[src/rtl/ram_ctrl_pkg.sv]
// ----------------------------------------------------------------------------
// ram_ctrl_pkg
//   Shared definitions for the two-requester latch-RAM controller:
//   - default RAM geometry (address / data width)
//   - controller state encoding (raw localparams plus the enum built on them)
//   - operation encoding for the captured request type
// ----------------------------------------------------------------------------
package ram_ctrl_pkg;

    // Default geometry of the 4-word x 4-bit latch RAM.
    localparam int ADDR_W_DEF = 2;
    localparam int DATA_W_DEF = 4;

    // Raw state codes. Kept as plain localparams so checkers and the debug
    // port can compare against a stable numeric value.
    localparam logic [2:0] ST_IDLE   = 3'd0;
    localparam logic [2:0] ST_SETUP  = 3'd1;
    localparam logic [2:0] ST_STROBE = 3'd2;
    localparam logic [2:0] ST_HOLD   = 3'd3;
    localparam logic [2:0] ST_SAMPLE = 3'd4;
    localparam logic [2:0] ST_RESP   = 3'd5;

    typedef enum logic [2:0] {
        IDLE   = ST_IDLE,
        SETUP  = ST_SETUP,
        STROBE = ST_STROBE,
        HOLD   = ST_HOLD,
        SAMPLE = ST_SAMPLE,
        RESP   = ST_RESP
    } state_t;

    // Captured operation type.
    localparam logic OP_RD = 1'b0;
    localparam logic OP_WR = 1'b1;

endpackage : ram_ctrl_pkg

[src/rtl/rr_arb2.sv]
// ----------------------------------------------------------------------------
// rr_arb2
//   Two-way round-robin grant selection, purely combinational.
//   When both requesters are valid the one that did NOT win last time is
//   chosen; with a single valid requester that requester is chosen.
// Ports
//   valid0, valid1 : in  request pending from requester 0 / 1
//   last_grant     : in  index of the requester granted on the last accept
//   grant          : out index of the selected requester (0 when none valid)
//   grant_vld      : out at least one requester is valid
// ----------------------------------------------------------------------------
module rr_arb2 (
    input  logic valid0,
    input  logic valid1,
    input  logic last_grant,
    output logic grant,
    output logic grant_vld
);

    always_comb begin
        grant_vld = valid0 | valid1;
        grant     = 1'b0;
        if (valid0 && valid1) begin
            grant = ~last_grant;
        end else if (valid1) begin
            grant = 1'b1;
        end
    end

endmodule : rr_arb2

[src/rtl/ram_arbiter.sv]
// ----------------------------------------------------------------------------
// ram_arbiter
//   Two-requester controller for a small level-sensitive latch RAM.
//   Requests are arbitrated round-robin, then a fixed setup/strobe/hold
//   sequence is run so the write enable is never high while the address or
//   write data are changing. Completion is signalled with a one-cycle
//   response pulse carrying read data (zero for writes).
//
// Handshake (both requesters):
//   A requester raises reqN_valid and holds it, together with reqN_wr,
//   reqN_addr and reqN_wdata, until it sees reqN_ready=1 at a rising edge;
//   that edge is the accept and the fields are captured there. reqN_ready is
//   only ever high in IDLE, and never for both requesters at once. The
//   response rspN_valid is a single-cycle pulse with no back-pressure.
//
// Ports
//   clk, reset          : clock, synchronous active-high reset
//   req0_* / req1_*     : request channels (valid/ready/wr/addr/wdata)
//   rsp0_* / rsp1_*     : one-cycle response pulse and read data
//   ram_wr/ram_addr/
//   ram_in_data         : registered RAM controls
//   ram_out_data        : combinational RAM read data
//   busy                : controller is not in IDLE
//   dbg_state           : current FSM state code (ram_ctrl_pkg ST_* values)
// ----------------------------------------------------------------------------
module ram_arbiter
    import ram_ctrl_pkg::*;
#(
    parameter int ADDR_W = ADDR_W_DEF,
    parameter int DATA_W = DATA_W_DEF
) (
    input  logic              clk,
    input  logic              reset,

    input  logic              req0_valid,
    output logic              req0_ready,
    input  logic              req0_wr,
    input  logic [ADDR_W-1:0] req0_addr,
    input  logic [DATA_W-1:0] req0_wdata,

    input  logic              req1_valid,
    output logic              req1_ready,
    input  logic              req1_wr,
    input  logic [ADDR_W-1:0] req1_addr,
    input  logic [DATA_W-1:0] req1_wdata,

    output logic              rsp0_valid,
    output logic [DATA_W-1:0] rsp0_rdata,
    output logic              rsp1_valid,
    output logic [DATA_W-1:0] rsp1_rdata,

    output logic              ram_wr,
    output logic [ADDR_W-1:0] ram_addr,
    output logic [DATA_W-1:0] ram_in_data,
    input  logic [DATA_W-1:0] ram_out_data,

    output logic              busy,
    output logic [2:0]        dbg_state
);

    state_t state;
    state_t state_nx;

    logic last_grant;   // requester that won the most recent accept
    logic owner;        // requester that owns the in-flight transaction
    logic op;           // captured OP_RD / OP_WR

    logic grant;
    logic grant_vld;
    logic accept;

    logic              sel_wr;
    logic [ADDR_W-1:0] sel_addr;
    logic [DATA_W-1:0] sel_wdata;

    // ------------------------------------------------------------------
    // Arbitration
    // ------------------------------------------------------------------
    rr_arb2 u_rr_arb2 (
        .valid0     (req0_valid),
        .valid1     (req1_valid),
        .last_grant (last_grant),
        .grant      (grant),
        .grant_vld  (grant_vld)
    );

    // Ready depends only on state and the arbiter, never on ready itself,
    // so there is no combinational loop through the requesters.
    assign accept     = (state == IDLE) && grant_vld;
    assign req0_ready = accept && (grant == 1'b0);
    assign req1_ready = accept && (grant == 1'b1);

    // Fields of the granted requester, captured on accept.
    always_comb begin
        sel_wr    = req0_wr;
        sel_addr  = req0_addr;
        sel_wdata = req0_wdata;
        if (grant) begin
            sel_wr    = req1_wr;
            sel_addr  = req1_addr;
            sel_wdata = req1_wdata;
        end
    end

    // ------------------------------------------------------------------
    // Next-state logic
    // ------------------------------------------------------------------
    always_comb begin
        state_nx = state;
        unique case (state)
            IDLE:    if (accept) state_nx = SETUP;
            SETUP:   state_nx = (op == OP_WR) ? STROBE : SAMPLE;
            STROBE:  state_nx = HOLD;
            HOLD:    state_nx = RESP;
            SAMPLE:  state_nx = RESP;
            RESP:    state_nx = IDLE;
            default: state_nx = IDLE;
        endcase
    end

    // ------------------------------------------------------------------
    // State and output registers
    //   All RAM-facing outputs and the response are registered from the
    //   next state, so each one changes only at a clock edge and the write
    //   enable is a clean single-cycle pulse aligned with STROBE.
    // ------------------------------------------------------------------
    always_ff @(posedge clk) begin
        if (reset) begin
            state       <= IDLE;
            last_grant  <= 1'b1;   // requester 0 wins the first tie
            owner       <= 1'b0;
            op          <= OP_RD;
            ram_wr      <= 1'b0;
            ram_addr    <= '0;
            ram_in_data <= '0;
            rsp0_valid  <= 1'b0;
            rsp1_valid  <= 1'b0;
            rsp0_rdata  <= '0;
            rsp1_rdata  <= '0;
        end else begin
            state <= state_nx;

            // Address and data are loaded at the accept edge and then held
            // untouched until the next accept, covering setup and hold.
            if (accept) begin
                last_grant  <= grant;
                owner       <= grant;
                op          <= sel_wr ? OP_WR : OP_RD;
                ram_addr    <= sel_addr;
                ram_in_data <= sel_wdata;
            end

            ram_wr <= (state_nx == STROBE);

            rsp0_valid <= (state_nx == RESP) && (owner == 1'b0);
            rsp1_valid <= (state_nx == RESP) && (owner == 1'b1);

            // The edge entering RESP from SAMPLE is the read-capture edge;
            // writes and idle cycles return zero data.
            rsp0_rdata <= ((state_nx == RESP) && (owner == 1'b0) && (op == OP_RD))
                          ? ram_out_data : '0;
            rsp1_rdata <= ((state_nx == RESP) && (owner == 1'b1) && (op == OP_RD))
                          ? ram_out_data : '0;
        end
    end

    assign busy      = (state != IDLE);
    assign dbg_state = state;

    // ------------------------------------------------------------------
    // Embedded properties
    // ------------------------------------------------------------------
    a_ready_onehot : assert property (@(posedge clk) !(req0_ready && req1_ready));

    a_wr_only_in_strobe : assert property (
        @(posedge clk) disable iff (reset) ram_wr |-> (state == STROBE));

    a_rsp_onehot : assert property (
        @(posedge clk) disable iff (reset) !(rsp0_valid && rsp1_valid));

endmodule : ram_arbiter

[config.mk]
export PLATFORM = asap7
export DESIGN_NAME = ram_arbiter
export DESIGN_NICKNAME = d
export VERILOG_FILES = /design/src/rtl/ram_ctrl_pkg.sv /design/src/rtl/rr_arb2.sv /design/src/rtl/ram_arbiter.sv
export SDC_FILE = /design/constraint.sdc
export NUM_CORES = 1
export LEC_CHECK = 0
export ABC_CLOCK_PERIOD_IN_PS = 692
export BUFFER_PORTS_ARGS = -buffer_cell BUFx2_ASAP7_75t_R
export CORE_MARGIN = 2
export CORE_UTILIZATION = 52
export CORNER = TC
export DETAILED_ROUTE_END_ITERATION = 10
export PLACE_DENSITY_LB_ADDON = 0.08
export SLEW_MARGIN = 10
export SYNTH_ARGS = -nofsm -noshare
export SYNTH_HDL_FRONTEND = slang
export SYNTH_SLANG_ARGS = --single-unit
[constraint.sdc]
# times in ps, capacitances in fF
create_clock -name clk -period 692 [get_ports clk]
set_input_delay 138.4 -clock clk [delete_from_list [all_inputs] [get_ports clk]]
set_output_delay 138.4 -clock clk [all_outputs]
set_load 3 [all_outputs]
==> results of run 1 <==
## cell usage after synthesis (2+ instances only)
master and count:
AND2x2 2, AND3x1 12, AO21x1 8, AOI21x1 2
BUFx2 4, BUFx6f 3, DFFHQNx1 23, INVx1 23
INVx2 2, NAND2x1 7, OA211x2 17, OA21x2 3
OAI21x1 2
## worst max path at each step
| stage | start | end | slack, ps | depth (start not counted) |
|---|---|---|---|---|
| global route | req1_valid | req0_ready | 245 | 4 |
| floorplan | req1_valid | req0_ready | 290 | 4 |
| CTS | req1_valid | req0_ready | 255 | 4 |
| finish | req1_valid | req0_ready | 252 | 4 |
| global placement | req1_valid | req0_ready | 259 | 4 |
| detailed placement | req1_valid | req0_ready | 256 | 4 |
## critical path, stage by stage
cell	delay [ps]
BUFx2	26
OAI21x1	70
NOR2x1	32
BUFx2	32
## sequential cells by signal, summed over array words and instances (netlist names), 2 cells and up
register	count
ram_in_data	4
rsp0_rdata	4
rsp1_rdata	4
dbg_state	3
ram_addr	2
## cell type report
class,instances,area [um^2],area share (%)
clock buffer,4,0.423,2.29
inverter,26,1.20,6.49
multi-input combinational,57,5.85,31.7
sequential,23,6.71,36.4
tap,36,1.05,5.70
timing repair buffer,44,3.21,17.4
## stage by stage
stage          utilization, %  total power [mW]  worst slack, ps  hold WS (ps)
2_1_floorplan               -            0.0884              290          70.4
3_3_place_gp             71.5            0.0966              259          79.7
3_5_place_dp             71.5            0.0972              256          79.8
4_1_cts                  73.1             0.118              255          77.4
5_1_grt                  73.1             0.121              245          79.1
6_report                 73.1             0.117              252          75.8
## report_power, final
part / leakage [nW] / switching [mW] / internal, mW
Sequential: 5.12 / 0.00639 / 0.0486
Clock: 0.512 / 0.0118 / 0.0105
Combinational: 10.4 / 0.0210 / 0.0190
## layer usage
| metal | vias to the layer above | global-route usage [%] |
|---|---|---|
| M1 | 455 | - |
| M2 | 547 | 8.26 |
| M3 | 70 | 7.73 |
| M4 | 27 | 2.33 |
| M5 | 0 | 2.59 |
| M6 | 0 | 0 |
| M7 | - | 0 |
## logic make-up (layout without fill, tap and decap cells)
kind of cell / count (synthesis) / after routing / share of synthesized area [%]
AO/OA/AOI/OAI: 33 / 33 / 24.9
buffers and inverters: 33 / 74 / 13.3
AND/OR/NAND/NOR: 24 / 24 / 15.5
flip-flops: 23 / 23 / 46.3
==> summary.md, run 1 <==
| Metric | Value |
|---|---|
| Clk root buf | BUFx2 |
| Total negative slack | 0 ps |
| Peak supply drop | 3.11 mV |
| Synthesized flop and latch total | 23 |
| Seq/Total Area, Yosys | 46.3% |
| Num CTS Buffers | 3 |
| Syn Area/Cell | 0.128 um^2 |
| CP startpoint kind | input pin |
| Number of nets in the layout | 177 |
| Net Count, Synth | 135 |
| DRT iter0 DRCs | 26 |
| Mapped Area | 14.5 um^2 |
| Max-slew headroom | 54.5% |
| Largest net degree at the start of global routing | 19 |
| Gp weighted congestion | 0.511 |
| Grt ovf | 0 |
| Skew-Pair Late Insertion Delay | 48 ps |
| FF-to-FF path depth | 4 |
| Yosys warns | 1 |
| Hold Buf Count CTS | 0 |
| Reg clk slew, reported paths | 40 ps |
| CP Capture Type | output pin |
| Final wirelength | 307 um |
| Critical Path RT | 554 ps |
| Tot GR Track Use | 4.24% |
| Cell Count, Final, Fillers Out | 190 |
| Htree depth | 1 |
| Post-route ant nets | 0 |
| Hpwl dp | 258 um |
| Die width | 9.28 um |
| Final worst path period share | 63.5% |
| RSZ-0062 raised after global routing | no |
| Max_cap viols | 0 |
| Critical path arrival | 301 ps |
| Crit Reg-Reg Endpoint | ram_in_data[1]$_SDFFE_PP0P_ |
| CTS sink cnt | 23 |
| Most common cell after layout, fill and taps aside | BUFx2 |
| Vias | 1099 |
| Cell count after placement | 186 |
| Synth top area share | 46.3% |
| Share of layout cells above drive strength 1 | 48.1% |
| PortBufs | 44 |
| Yosys cell types | 18 |
| Final min period | 440 ps |
| Hold Crit Depth | 1 |
| Leakage Power | 16.0 nW |
| Hold Path End | rsp0_rdata[3]$_SDFF_PP0_ |
| Cts repair resizes | 0 |
| Synth-to-Final Area Change | 27.3% |
| Wire length on M4 | 30 um |
| Outcome | finished clean |
| Pwr/cell area | 6370 nW/um^2 |
| Die Ht | 9.28 um |
| Commonest non-fill, non-tap cells in the layout | 47 x BUFx2, 23 x INVx1, 23 x DFFHQNx1 |
| # Post-CTS Setup Buffers | 0 |
| Vias per inst | 5.78 |
| 1st-pass router iterations | 3 |
| Vias in the first global route | 1063 |
| Max Buffers Root-to-Sink | 2 |
| Top layer in use | M5 |
| Crit Path Class | input pin to output pin |
| I/O pin count | 45 |
| Routed length on M2 | 112 um |
| First-pass GRT wire length | 483 um |
| Core footprint | 25.2 um^2 |
| Leading area contributor after synthesis | DFFHQNx1 |
| Worst-margin pin slew | 146 ps |
| Synth Instances | 113 |
| Final instance area | 18.4 um^2 |
| Setup Viol. Count Final | 0 |
| DIE AREA | 86.0 um^2 |
| M3 wire length | 135 um |
| HP Class | flop to flop |
| TritonCTS clock tree | done |
| Max Fanout on Critical Path | 18 |
| Final-report max-slew violation count | 0 |
| N_diodes | 0 |
| Row count | 18 |
| Dpl cell area | 18.0 um^2 |
| Hold Vio Cnt, Final | 0 |
| Fillers | 145 |
| Area contributors post-synth | DFFHQNx1 46%, OA211x2 14%, AND3x1 7.3%, INVx1 6.9%, AO21x1 4.8% |
| Max Fclk | 2280 MHz |
| DR WL/cell | 1.62 um |
| Post-synth top flop | DFFHQNx1 |
| Flop2flop setup slack | 438 ps |
| DRC violations left | 0 |
| Starting Density | 57.5% |
| Post-synth ARST share | 0% |
| Skew final | 4.69 ps |
| Hold path start | op$_SDFFE_PP0P_ |
| Worst R2R Start | dbg_state[2]$_SDFF_PP0_ |
Power figures use the tool's default switching activity.
==> run 2, diff against run 1 <==
Settings changed: ABC_CLOCK_PERIOD_IN_PS 692 to 450, CORE_UTILIZATION 52 to 49.
Clock period 692 ps to 450 ps, I/O delays scaled along.
==> run 2 against run 1 <==
  * Cell area grew 0.79%
  * Count of clock-buffer cells in the layout unchanged
  * Clock skew decreased by 0.25 ps
  * Critical path depth unchanged
  * Critical endpoint unchanged
  * Utilization down 5.4 points
  * Routed wire length decreased by 3.6%
  * Critical path type is now flop to output pin
  * Worst hold slack got worse by 27 ps
  * Power increased by 54%
  * Die area rose by 3.5%
==> summary.md, run 2 (synthesized netlist as in run 1, its figures left out) <==
| Metric | Value |
|---|---|
| Peak supply drop | 5.30 mV |
| Final-report max-slew violation count | 0 |
| Internal | 121 uW |
| Vias | 1057 |
| Row count | 19 |
| Max-slew headroom | 74.6% |
| Clk root buf | BUFx2 |
| Share of layout cells above drive strength 1 | 48.4% |
| 1st-pass router iterations | 2 |
| HP Class | input pin to flop |
| PortBufs | 44 |
| Die width | 9.44 um |
| Critical Path RT | 360 ps |
| Final min period | 319 ps |
| Switching Fraction | 33.3% |
| Largest regs | ram_in_data: 4 flops, rsp0_rdata: 4 flops, rsp1_rdata: 4 flops |
| Num CTS Buffers | 3 |
| Skew final | 4.44 ps |
| Critical path arrival | 229 ps |
| Largest net degree at the start of global routing | 18 |
| Total negative slack | 0 ps |
| Pre-CTS WS | 139 ps |
| Starting Density | 52.8% |
| Total power | 181 uW |
| Leakage Power | 16.1 nW |
| Tot GR Track Use | 4.08% |
| DR WL/cell | 1.53 um |
| Hold Vio Cnt, Final | 0 |
| Vias per inst | 5.48 |
| Max Fanout on Critical Path | 7 |
| Core footprint | 27.4 um^2 |
| Final wirelength | 296 um |
| RSZ-0062 raised after global routing | no |
| Number of nets in the layout | 178 |
| Vias in the first global route | 1012 |
| CP startpoint kind | flop |
| DRC violations left | 0 |
| DIE AREA | 89.0 um^2 |
| Synth-to-Final Area Change | 28.3% |
| Worst-margin pin slew | 81.1 ps |
| Cts repair resizes | 0 |
| Outcome | finished clean |
| TritonCTS clock tree | done |
| Max Fclk | 3140 MHz |
| Comb power frac | 34.5% |
| # Post-CTS Setup Buffers | 0 |
| Skew-Pair Late Insertion Delay | 48 ps |
| Setup Viol. Count Final | 0 |
| Die Ht | 9.44 um |
| Pwr/cell area | 9750 nW/um^2 |
| Max_cap viols | 0 |
| Most common cell after layout, fill and taps aside | BUFx2 |
| Grt ovf | 0 |
| CP Capture Type | output pin |
| Clk pwr share | 18.9% |
| Wire length on M4 | 28 um |
| DRT iter0 DRCs | 14 |
| Final worst path period share | 70.9% |
| Flop2flop setup slack | 211 ps |
| Gp weighted congestion | 0.503 |
| Dpl cell area | 18.2 um^2 |
| N_diodes | 0 |
| Routed length on M2 | 102 um |
| Final instance area | 18.6 um^2 |
| I/O pin count | 45 |
| Sequential power share | 46.6% |
| Htree depth | 1 |
| M3 wire length | 134 um |
| Post-route ant nets | 0 |
| Hold Buf Count CTS | 0 |
| Crit Path Class | flop to output pin |
| Hpwl dp | 246 um |
| Switch Pwr | 60.3 uW |
| Commonest non-fill, non-tap cells in the layout | 47 x BUFx2, 23 x INVx1, 23 x DFFHQNx1 |
| CTS sink cnt | 23 |
| Post-route setup slack | 131 ps |
| Max Buffers Root-to-Sink | 2 |
| First-pass GRT wire length | 465 um |
| Reg clk slew, reported paths | 39 ps |
## run 2: cell types whose count changed in the layout (fill, tap and decap cells not counted), sizes merged
| cell | delta |
|---|---|
| BUF | +1 |
## run 2: critical path: stages (launching register included)
cell and delay, ps:
DFFHQNx1 86, AND3x4 41, OAI21x1 15, NOR2x1 13, BUFx2 24
## run 2: cell type report
cell class,instances,area [um^2]
Timing Repair Buffer,45,3.30
Multi-Input combinational cell,57,5.85
Tap cell,38,1.11
Sequential cell,23,6.71
Inverter,26,1.20
Fill cell,168,8.85
Clock buffer,4,0.423
## run 2: per-stage QoR
step	hold WS, ps	cells	utilization [%]
final	48.4	193	67.7
after detailed placement	80.6	189	66.2
after floorplan	70.4	113	-
after global routing	43.9	193	67.7
after global placement	79.3	189	66.2
after CTS	47.2	193	67.7
## run 2: layer usage
layer | global-route usage, % | up-vias | share of wire (%)
M5 | 2.68 | 0 | 10
M3 | 7.65 | 54 | 45
M2 | 7.34 | 516 | 34
M1 | - | 457 | -
M7 | 0 | - | 0
M4 | 2.46 | 30 | 9.5
M6 | 0 | 0 | 0
## run 2: path summary, 6_finish.rpt
kind / to / start / cells past startpoint
max: req0_ready / dbg_state[2]$_SDFF_PP0_ / 4
min: dbg_state[0]$_SDFF_PP0_ / reset / 2
max reg2reg: ram_in_data[2]$_SDFFE_PP0P_ / dbg_state[2]$_SDFF_PP0_ / 5
min reg2reg: rsp0_valid$_SDFF_PP0_ / owner$_SDFFE_PP0P_ / 1
## run 2: power groups by stage
stage | sequential, mW | combinational [mW] | clock [mW]
detailed placement | 0.0874 | 0.0628 | 0
finish | 0.0844 | 0.0624 | 0.0343
global route | 0.0852 | 0.0657 | 0.0366
global placement | 0.0871 | 0.0625 | 0
floorplan | 0.0836 | 0.0524 | 0
CTS | 0.0845 | 0.0632 | 0.0347
